--- config.mk ---
export PLATFORM = asap7
export DESIGN_NAME = pcie_perst_link_monitor
export DESIGN_NICKNAME = d
export VERILOG_FILES = /design/src/rtl/pcie_perst_link_monitor.sv
export SDC_FILE = /design/constraint.sdc
export NUM_CORES = 1
export LEC_CHECK = 0
export ABC_CLOCK_PERIOD_IN_PS = 385
export BUFFER_PORTS_ARGS = -buffer_cell BUFx2_ASAP7_75t_R
export CAP_MARGIN = 15
export CORE_ASPECT_RATIO = 0.9
export CORE_MARGIN = 1
export CORE_UTILIZATION = 40
export CORNER = BC
export CTS_BUF_LIST = BUFx2_ASAP7_75t_R
export CTS_CLUSTER_SIZE = 16
export DETAILED_ROUTE_END_ITERATION = 7
export PLACE_DENSITY = 0.6
export SLEW_MARGIN = 20
export SYNTH_ARGS = -nofsm -noshare
export SYNTH_HDL_FRONTEND = slang
export SYNTH_SLANG_ARGS = --single-unit
--- constraint.sdc ---
# times in ps, capacitances in fF
create_clock -name sys_clk -period 385 [get_ports sys_clk]
set_clock_uncertainty 20 [all_clocks]
set_input_delay 57.75 -clock sys_clk [delete_from_list [all_inputs] [get_ports sys_clk]]
set_output_delay 57.75 -clock sys_clk [all_outputs]
set_load 2 [all_outputs]
--- src/rtl/pcie_perst_link_monitor.sv ---
// PCIe endpoint PERST#/link bring-up monitor.
// Synchronises board PERST#, sequences the user-logic reset release, then tracks
// link training through debounce to a stable link-up, flagging timeouts and
// counting link-down events.
module pcie_perst_link_monitor #(
  parameter int unsigned SYNC_STAGES  = 3,       // 2..4
  parameter int unsigned REL_DELAY    = 64,      // >= 2
  parameter int unsigned LINK_TIMEOUT = 200000,
  parameter int unsigned DEBOUNCE     = 16,      // >= 2
  parameter logic [5:0]  LTSSM_L0     = 6'h10
) (
  input  logic       sys_clk,
  input  logic       sys_rst_n,
  input  logic       perst_n_in,
  input  logic       user_lnk_up,
  input  logic [5:0] ltssm_state,
  output logic       user_reset,
  output logic       perst_n_sync,
  output logic       link_up_stable,
  output logic       link_timeout,
  output logic [7:0] link_down_cnt,
  output logic [2:0] mon_state
);

  localparam int unsigned RelW = $clog2(REL_DELAY) + 1;
  localparam int unsigned TmoW = $clog2(LINK_TIMEOUT) + 1;
  localparam int unsigned DebW = $clog2(DEBOUNCE) + 1;

  localparam logic [RelW-1:0] RelLast = RelW'(REL_DELAY - 1);
  localparam logic [TmoW-1:0] TmoLast = TmoW'(LINK_TIMEOUT - 1);
  localparam logic [DebW-1:0] DebLast = DebW'(DEBOUNCE - 1);

  typedef enum logic [2:0] {
    StIdle     = 3'd0,
    StPerst    = 3'd1,
    StWaitRel  = 3'd2,
    StWaitLink = 3'd3,
    StDebounce = 3'd4,
    StActive   = 3'd5,
    StTimeout  = 3'd6
  } state_e;

  state_e                 state_q;
  logic [SYNC_STAGES-1:0] sync_q;
  logic [RelW-1:0]        rel_cnt_q;
  logic [TmoW-1:0]        tmo_cnt_q;
  logic [DebW-1:0]        deb_cnt_q;
  logic                   user_reset_q;
  logic                   link_up_stable_q;
  logic                   link_timeout_q;
  logic [7:0]             link_down_cnt_q;
  logic                   link_ok;

  assign link_ok = user_lnk_up && (ltssm_state == LTSSM_L0);

  // PERST# synchroniser shift chain; the last stage is the qualified PERST#.
  always_ff @(posedge sys_clk or negedge sys_rst_n) begin
    if (!sys_rst_n) begin
      sync_q <= '0;
    end else begin
      sync_q <= {sync_q[SYNC_STAGES-2:0], perst_n_in};
    end
  end

  // Bring-up FSM with registered status outputs.
  // The cycle on which a qualifying condition is first observed counts as the
  // first cycle of the delay/debounce window, so the window lengths are exact.
  always_ff @(posedge sys_clk or negedge sys_rst_n) begin
    if (!sys_rst_n) begin
      state_q          <= StIdle;
      rel_cnt_q        <= '0;
      tmo_cnt_q        <= '0;
      deb_cnt_q        <= '0;
      user_reset_q     <= 1'b1;
      link_up_stable_q <= 1'b0;
      link_timeout_q   <= 1'b0;
      link_down_cnt_q  <= '0;
    end else if (!sync_q[SYNC_STAGES-1]) begin
      // PERST# asserted: back to PERST from anywhere; sticky status survives.
      state_q          <= StPerst;
      rel_cnt_q        <= '0;
      tmo_cnt_q        <= '0;
      deb_cnt_q        <= '0;
      user_reset_q     <= 1'b1;
      link_up_stable_q <= 1'b0;
    end else begin
      case (state_q)
        StIdle: begin
          state_q <= StPerst;
        end
        StPerst: begin
          rel_cnt_q <= RelW'(1);
          state_q   <= StWaitRel;
        end
        StWaitRel: begin
          if (rel_cnt_q >= RelLast) begin
            user_reset_q <= 1'b0;
            tmo_cnt_q    <= '0;
            state_q      <= StWaitLink;
          end else begin
            rel_cnt_q <= rel_cnt_q + 1'b1;
          end
        end
        StWaitLink: begin
          // Link-up takes priority over a coincident timeout.
          if (link_ok) begin
            deb_cnt_q <= DebW'(1);
            state_q   <= StDebounce;
          end else if (tmo_cnt_q >= TmoLast) begin
            link_timeout_q <= 1'b1;
            state_q        <= StTimeout;
          end else begin
            tmo_cnt_q <= tmo_cnt_q + 1'b1;
          end
        end
        StDebounce: begin
          // Timeout counter is deliberately left untouched on a drop.
          if (!link_ok) begin
            deb_cnt_q <= '0;
            state_q   <= StWaitLink;
          end else if (deb_cnt_q >= DebLast) begin
            link_up_stable_q <= 1'b1;
            state_q          <= StActive;
          end else begin
            deb_cnt_q <= deb_cnt_q + 1'b1;
          end
        end
        StActive: begin
          // Only loss of link-up leaves ACTIVE; LTSSM excursions are ignored.
          if (!user_lnk_up) begin
            link_up_stable_q <= 1'b0;
            tmo_cnt_q        <= '0;
            if (link_down_cnt_q != 8'hFF) begin
              link_down_cnt_q <= link_down_cnt_q + 8'd1;
            end
            state_q <= StWaitLink;
          end
        end
        StTimeout: begin
          if (link_ok) begin
            deb_cnt_q <= DebW'(1);
            state_q   <= StDebounce;
          end
        end
        default: begin
          state_q <= StIdle;
        end
      endcase
    end
  end

  assign user_reset     = user_reset_q;
  assign perst_n_sync   = sync_q[SYNC_STAGES-1];
  assign link_up_stable = link_up_stable_q;
  assign link_timeout   = link_timeout_q;
  assign link_down_cnt  = link_down_cnt_q;
  assign mon_state      = state_q;

endmodule
==> results of run 1 <==
worst max-delay path by stage:
stage | from | endpoint | slack (ps)
after global routing | mon_state[2]$_DFFE_PN0P_ | tmo_cnt_q[2]$_DFFE_PN0P_ | 62
after CTS | mon_state[2]$_DFFE_PN0P_ | tmo_cnt_q[2]$_DFFE_PN0P_ | 72
final | mon_state[2]$_DFFE_PN0P_ | tmo_cnt_q[2]$_DFFE_PN0P_ | 69
after detailed placement | mon_state[2]$_DFFE_PN0P_ | tmo_cnt_q[2]$_DFFE_PN0P_ | 79
after global placement | mon_state[2]$_DFFE_PN0P_ | tmo_cnt_q[2]$_DFFE_PN0P_ | 83
after floorplan | rel_cnt_q[0]$_DFFE_PN0P_ | tmo_cnt_q[6]$_DFFE_PN0P_ | 108
cell usage in the layout (no fill, tap or decap), types with 4 or more instances in the layout:
| master | instances |
|---|---|
| AO32x1 | 4 |
| AO21x1 | 24 |
| XOR2x2 | 5 |
| AND4x1 | 5 |
| OA211x2 | 4 |
| NAND2x1 | 8 |
| XNOR2x2 | 6 |
| AND2x2 | 12 |
| OR2x2 | 7 |
| OR3x1 | 23 |
| AND3x1 | 12 |
| TIEHIx1 | 48 |
| INVx1 | 40 |
| OR4x1 | 16 |
| OAI21x1 | 10 |
| OA21x2 | 7 |
| BUFx2 | 31 |
| DFFASRHQNx1 | 48 |
| OR5x1 | 6 |
| AOI21x1 | 9 |
| NOR2x1 | 20 |
layer usage:
metal / GRT usage, % / part of all wire [%]
M7: 0 / 0
M2: 14.2 / 43
M3: 12.3 / 50
M4: 1.69 / 4.2
M6: 0 / 0
M5: 1.63 / 2.5
timing repair:
| action | CTS | global route |
|---|---|---|
| resized for setup | 0 | 0 |
| endpoints found under the setup margin | 0 | 0 |
| endpoints found under the hold margin | 1 | 1 |
| hold buffers | 1 | 1 |
power by group through the flow:
stage	clock network (uW)	logic, uW	registers, uW
5_1_grt	93.2	250	193
2_1_floorplan	0	232	175
3_5_place_dp	0	238	194
6_report	86.2	239	190
3_3_place_gp	0	237	194
4_1_cts	88.7	239	190
worst max-delay path: stages, from the launching register on:
cell	delay [ps]
DFFASRHQNx1	72
INVx1	34
AND2x2	24
AO32x1	38
OR2x6	28
AO21x2	35
OR5x1	38
NAND2x1	9
cell families after synthesis:
kind of cell           after synthesis
other                                1
AND/OR/NAND/NOR                    114
flip-flops                          48
AO/OA/AOI/OAI                       65
buffers and inverters               51
XOR/XNOR                            11
cell usage after synthesis, drive strengths merged:
cell and count:
OAI21 10, AND4 5, OR2 8, NOR2 20, XOR2 5, AOI211 2, DFFASRHQN 48, AND2 12
AO22 1, AO221 1, AO21 25, OR3 24, BUF 10, OAI22 1, OR5 6, OA211 4
AOI21 9, NAND3 1, OA22 1, TIEHI 1, OA21 7, XNOR2 6, INV 41, AND3 12
NAND2 8, AO32 4, AND5 2, OR4 16
area by class of cell:
| class | count | area (sq um) |
|---|---|---|
| fill | 551 | 53.9 |
| tap | 70 | 2.04 |
| inverter | 41 | 1.81 |
| sequential | 48 | 18.2 |
| timing repair buffer | 27 | 1.98 |
| multi-input combinational | 190 | 19.4 |
| tie | 48 | 2.10 |
| clock inverter | 3 | 0.219 |
| clock buffer | 5 | 0.365 |
per-stage QoR:
stage	util (%)	hold WS [ps]	total power, uW	area [sq um]
4_1_cts	46.1	1.81	518	46.1
3_3_place_gp	45.4	11.1	431	45.4
2_1_floorplan	-	10.8	407	42.6
6_report	46.1	11.6	516	46.1
3_5_place_dp	45.4	11.3	432	45.4
5_1_grt	46.1	12.2	536	46.1
registers in the layout, indices dropped and copies added (netlist names):
signal and cells:
link_down_cnt 8, user_reset 1, link_up_stable 1, sync_q 3
link_timeout 1, mon_state 3, rel_cnt_q 7, tmo_cnt_q 19
deb_cnt_q 5
==> impl_results.md, run 1 <==
- Status: finished, final reports clean
- Core ar.: 100 sq um
- Crit start category: flip-flop
- Max FO, Critical Path: 15
- Ratio of final minimum period to clock period: 82.0%
- Post-CTS Setup Repair Bufs: 0
- Clock latency on the worst-skew pair: 42 ps
- First-pass DRT Iterations: 3
- Syn Inst Count: 290
- Grt total ovfl: 0
- Synth top area share: 44.8%
- Fin crit period: 316 ps
- Post-synthesis simple-gate area fraction: 26.3%
- Largest net degree at the start of global routing: 49
- Synth warn: 1
- Reg-to-reg setup timing slack: 69 ps
- Routed M3 length: 362 um
- Clock share of power: 16.7%
- RR Endpoint: tmo_cnt_q[2]$_DFFE_PN0P_
- Comb power frac: 46.4%
- Total die area: 146 sq um
- Die H: 11.6 um
- Clock sinks: 48
- R2R depth: 7
- Complex-gate fraction of the synthesized area: 17.2%
- Layout overhead on the synthesized area: 13.7%
- RSZ-0062 raised after global routing: no
- Max Cap Violations: 0
- DP Wirelength: 528 um
- Largest family of logic cells by synthesized area: simple AND/OR/NAND/NOR gates
- ANT cells: 0
- Kind of critical path: flip-flop to flip-flop
- Yosys reg bits: 48
- NumNets Final: 371
- Inst Count DP: 422
- Leak: 0.0212 uW
- Worst Tran Pin Value: 180 ps
- WHS Endpoint: sync_q[2]$_DFF_PN0_
- Hold Path Depth: 1
- CTS tree: done
- Endpoint type of the worst setup path: flip-flop
- Netlist Area Pre-Place: 40.6 sq um
- GRT Total Usage: 6.11%
- VDD IR max: 0.00394 V
- Biggest area consumer among synthesized cells: DFFASRHQNx1
- Final hold violation count: 0
- Synth area leaders: DFFASRHQNx1 45%, AO21x1 5.2%, OR3x1 5.0%
- Distinct cell type count after synthesis: 33
- Power per cell area: 11,200 nW/um^2
- Final std cells w/o fill: 432
- Worst slack, placed: 78.8 ps
- Worst EP required: 394 ps
- GP Congestion: 0.537
- H-tree depth: 2
- Port bufs: 24
- Wire length per cell: 1.67 um
- Clock Tree Buf Depth: 2
- Share of layout cells above drive strength 1: 22.4%
- Via Count: 2,825
- Syn avg cell area: 0.140 sq um
- Post-synthesis xor/xnor area fraction: 4.35%
- M2 Wirelength: 310 um
- Psw: 239 uW
- Endpoints failing setup: 0
- Adder-cell share of the synthesized area: 0%
- Min-delay src: sync_q[1]$_DFF_PN0_
- Final setup TNS: 0 ps
- Post-synthesis sequential area ratio: 44.8%
- Number of global-route vias before repair: 2,625
- Via-to-Cell Ratio: 6.54
- Die X: 12.6 um
- Worst EP arrival: 325 ps
- M4 WL: 30 um
- First-pass GRT wire length: 1200 um
- DRT Wirelength: 721 um
- Sequential share of power: 36.9%
- R2R Path Start: mon_state[2]$_DFFE_PN0P_
- Ports: 25
- Final ANT Viol Nets: 0
- Drc violations: 0
- Slew HR: 43.8%
- Max Slew Vio Count: 0
- P_int: 277 uW
- Hold Crit Class: flip-flop to flip-flop
- Min setup slack post-route: 69.4 ps
- FP Rows: 35
- CTS Buf Count: 5
- Max Fclk: 3170 MHz
- DRT iter0 DRCs: 75
- Starting Density: 40.6%
- Switching Share: 46.3%
- Clock root cell: BUFx2
- CTS clk-pin slew, worst paths: 34 ps
(Power assumes the default switching activity.)
==> inputs of run 2 (changes only) <==
--- a/config.mk
+++ b/config.mk
@@ -5,7 +5,7 @@
 export SDC_FILE = /design/constraint.sdc
 export NUM_CORES = 1
 export LEC_CHECK = 0
-export ABC_CLOCK_PERIOD_IN_PS = 385
+export ABC_CLOCK_PERIOD_IN_PS = 260
 export BUFFER_PORTS_ARGS = -buffer_cell BUFx2_ASAP7_75t_R
 export CAP_MARGIN = 15
 export CORE_ASPECT_RATIO = 0.9
@@ -15,7 +15,7 @@
 export CTS_BUF_LIST = BUFx2_ASAP7_75t_R
 export CTS_CLUSTER_SIZE = 16
 export DETAILED_ROUTE_END_ITERATION = 7
-export PLACE_DENSITY = 0.6
+export PLACE_DENSITY = 0.62
 export SLEW_MARGIN = 20
 export SYNTH_ARGS = -nofsm -noshare
 export SYNTH_HDL_FRONTEND = slang
==> constraint.sdc (replaced) <==
# times in ps, capacitances in fF
create_clock -name sys_clk -period 260 [get_ports sys_clk]
set_clock_uncertainty 20 [all_clocks]
set_input_delay 39 -clock sys_clk [delete_from_list [all_inputs] [get_ports sys_clk]]
set_output_delay 39 -clock sys_clk [all_outputs]
set_load 2 [all_outputs]
==> run 2 against run 1 <==
Compared with the run above: the run now ends with negative setup slack unresolved; largest power group unchanged; non-clock buffer count up 59; sequential share of layout area down 4.2 points; clock-buffer cell count unchanged; via count up 9.9%; flip-flop and latch count unchanged; combinational power up 110%; critical path depth up 1; routed wire length up 9.3%; final area up 12%; highest routed layer unchanged.
==> impl_results.md, run 2 (synthesized netlist as in run 1, its figures left out) <==
- Die H: 11.6 um (unchanged)
- CTS tree: done (unchanged)
- Most frequent cells in the layout: 52 x BUFx3, 48 x DFFASRHQNx1, 48 x TIEHIx1 (was 48 x DFFASRHQNx1, 48 x TIEHIx1, 40 x INVx1)
- Share of layout cells above drive strength 1: 33.2% (was 22.4%)
- Hold Crit Class: primary input to async pin (was flip-flop to flip-flop)
- Largest net degree at the start of global routing: 40 (was 49)
- Hold slack: 4.32 ps (was 11.6 ps)
- R2R depth: 8 (was 7)
- Total die area: 146 sq um (unchanged)
- Min setup slack post-route: -7.93 ps (was 69.4 ps)
- Max FO, Critical Path: 4 (was 15)
- DP Wirelength: 591 um (was 528 um)
- Slew HR: 69.6% (was 43.8%)
- Drc violations: 0 (unchanged)
- Final std cells w/o fill: 492 (was 432)
- Layout overhead on the synthesized area: 27.2% (was 13.7%)
- Max Cap Violations: 0 (unchanged)
- Leak: 0.0281 uW (was 0.0212 uW)
- CTS clk-pin slew, worst paths: 36 ps (was 34 ps)
- Die X: 12.6 um (unchanged)
- Worst Tran Pin Value: 97.4 ps (was 180 ps)
- DRT Wirelength: 788 um (was 721 um)
- Reg-to-reg setup timing slack: -8 ps (was 69 ps)
- Post-CTS resize count: 0 (unchanged)
- H-tree depth: 2 (unchanged)
- Starting Density: 40.6% (unchanged)
- Violated checks: negative setup slack
- Final hold violation count: 0 (unchanged)
- Ports: 25 (unchanged)
- M2 Wirelength: 340 um (was 310 um)
- VDD IR max: 0.00627 V (was 0.00394 V)
- Worst EP arrival: 279 ps (was 325 ps)
- Port bufs: 24 (unchanged)
- M4 WL: 42 um (was 30 um)
- Via-to-Cell Ratio: 6.31 (was 6.54)
- Max reg flops: 19 (unchanged)
- FP Rows: 35 (unchanged)
- Max Fclk: 3730 MHz (was 3170 MHz)
- Crit start category: flip-flop (unchanged)
- First-pass DRT Iterations: 2 (was 3)
- NumNets Final: 431 (was 371)
- First-pass GRT wire length: 1310 um (was 1200 um)
- Wire length per cell: 1.60 um (was 1.67 um)
- DRT iter0 DRCs: 37 (was 75)
- Clock sinks: 48 (unchanged)
- Routed M3 length: 387 um (was 362 um)
- Inst Count DP: 468 (was 422)
- Final setup TNS: -16.8 ps (was 0 ps)
- GRT Total Usage: 6.75% (was 6.11%)
- Biggest register: tmo_cnt_q (unchanged)
- Max Slew Vio Count: 0 (unchanged)
- Fin crit period: 268 ps (was 316 ps)
- Number of global-route vias before repair: 2,881 (was 2,625)
- Final instance area: 51.6 sq um (was 46.1 sq um)
- Endpoints failing setup: 6 (was 0)
- Kind of critical path: flip-flop to flip-flop (unchanged)
- Clock latency on the worst-skew pair: 43 ps (was 42 ps)
- Final ANT Viol Nets: 0 (unchanged)
- CTS Buf Count: 5 (unchanged)
- Clock root cell: BUFx2 (unchanged)
- R2R Path Start: rel_cnt_q[2]$_DFFE_PN0P_ (was mon_state[2]$_DFFE_PN0P_)
- Clock Tree Buf Depth: 2 (unchanged)
- Status: finished, violations left (was finished, final reports clean)
- Placed Area: 49.7 sq um (was 45.4 sq um)
- GP Congestion: 0.537 (about the same)
- RR Endpoint: tmo_cnt_q[8]$_DFFE_PN0P_ (was tmo_cnt_q[2]$_DFFE_PN0P_)
- Ratio of final minimum period to clock period: 103% (was 82.0%)
- Most common cell after layout, fill and taps aside: BUFx3
- Crit path launch: rel_cnt_q[2]$_DFFE_PN0P_ (was mon_state[2]$_DFFE_PN0P_)
- Endpoint type of the worst setup path: flip-flop (unchanged)
- Grt total ovfl: 0 (unchanged)
- Power per cell area: 17,400 nW/um^2 (was 11,200 nW/um^2)
- Core ar.: 100 sq um (unchanged)
- RSZ-0062 raised after global routing: yes (was no)
- ANT cells: 0 (unchanged)
- Worst setup path end: tmo_cnt_q[8]$_DFFE_PN0P_ (was tmo_cnt_q[2]$_DFFE_PN0P_)
- Via Count: 3,106 (was 2,825)
- Worst EP required: 271 ps (was 394 ps)
==> run 2: cell count changes in the layout (fill, tap and decap cells not counted), moves of 2 or more <==
| cell | change |
|---|---|
| INVx5 | +2 |
| BUFx3 | +51 |
| BUFx2 | +4 |
| BUFx6f | +4 |
==> run 2: through the flow <==
stage               power [uW]  util, %  setup slack, ps
detailed placement         731     49.7            -2.09
global route               933     51.6            -12.1
CTS                        889     51.3            -8.48
global placement           728     49.7           -0.116
floorplan                  602        -            -11.1
finish                     900     51.6            -7.93
==> run 2: metal layers <==
layer  global-route usage (%)  vias to the layer above  share of wire (%)
M2                       16.3                     1749                 43
M1                          -                     1220                  -
M6                          0                        0                  0
M7                          0                        -                  0
M5                       1.72                        0                2.3
M3                       13.3                      117                 49
M4                       1.64                       20                5.3
==> run 2: critical path, cell delays in order (launching register included) <==
cell,delay (ps)
DFFASRHQNx1,49
OR4x1,34
OR3x1,25
AO32x1,27
BUFx3,17
OR4x1,25
AO21x1,19
XOR2x2,24
AND2x2,14
==> run 2: cell type report <==
cell class,instances,area (sq um)
well taps,70,2.04
multi-input cells,191,19.5
fillers,570,48.4
tie cells,48,2.10
inverters,41,1.81
clock inverters,3,0.277
repair buffers,86,7.32
clock buffers,5,0.365
flip-flops and latches,48,18.2
==> run 2: power by group <==
group | internal, uW | total [uW] | switching (uW)
clock network | 36.3 | 139 | 102
registers | 227 | 251 | 24.4
logic | 247 | 510 | 264
==> run 2: how the worst min path moves through the flow <==
| stage | startpoint | to | slack [ps] | cells past startpoint |
|---|---|---|---|---|
| after floorplan | sys_rst_n | user_reset$_DFFE_PN1P_ | -7 | 0 |
| after global placement | sync_q[0]$_DFF_PN0_ | sync_q[1]$_DFF_PN0_ | 11 | 1 |
| after detailed placement | sync_q[1]$_DFF_PN0_ | sync_q[2]$_DFF_PN0_ | 11 | 1 |
| after CTS | sys_rst_n | deb_cnt_q[3]$_DFFE_PN0P_ | 5 | 4 |
| after global routing | perst_n_in | sync_q[0]$_DFF_PN0_ | 4 | 4 |
| final | sys_rst_n | deb_cnt_q[3]$_DFFE_PN0P_ | 4 | 4 |
==> run 2: repair_timing <==
| action | in CTS | in global routing |
|---|---|---|
| setup endpoints to repair | 14 | 17 |
| setup buffers | 6 | 3 |
| endpoints found under the hold margin | 10 | 0 |
| gates cloned | 0 | 1 |
| hold buffers | 6 | 0 |
| pin swaps | 15 | 5 |
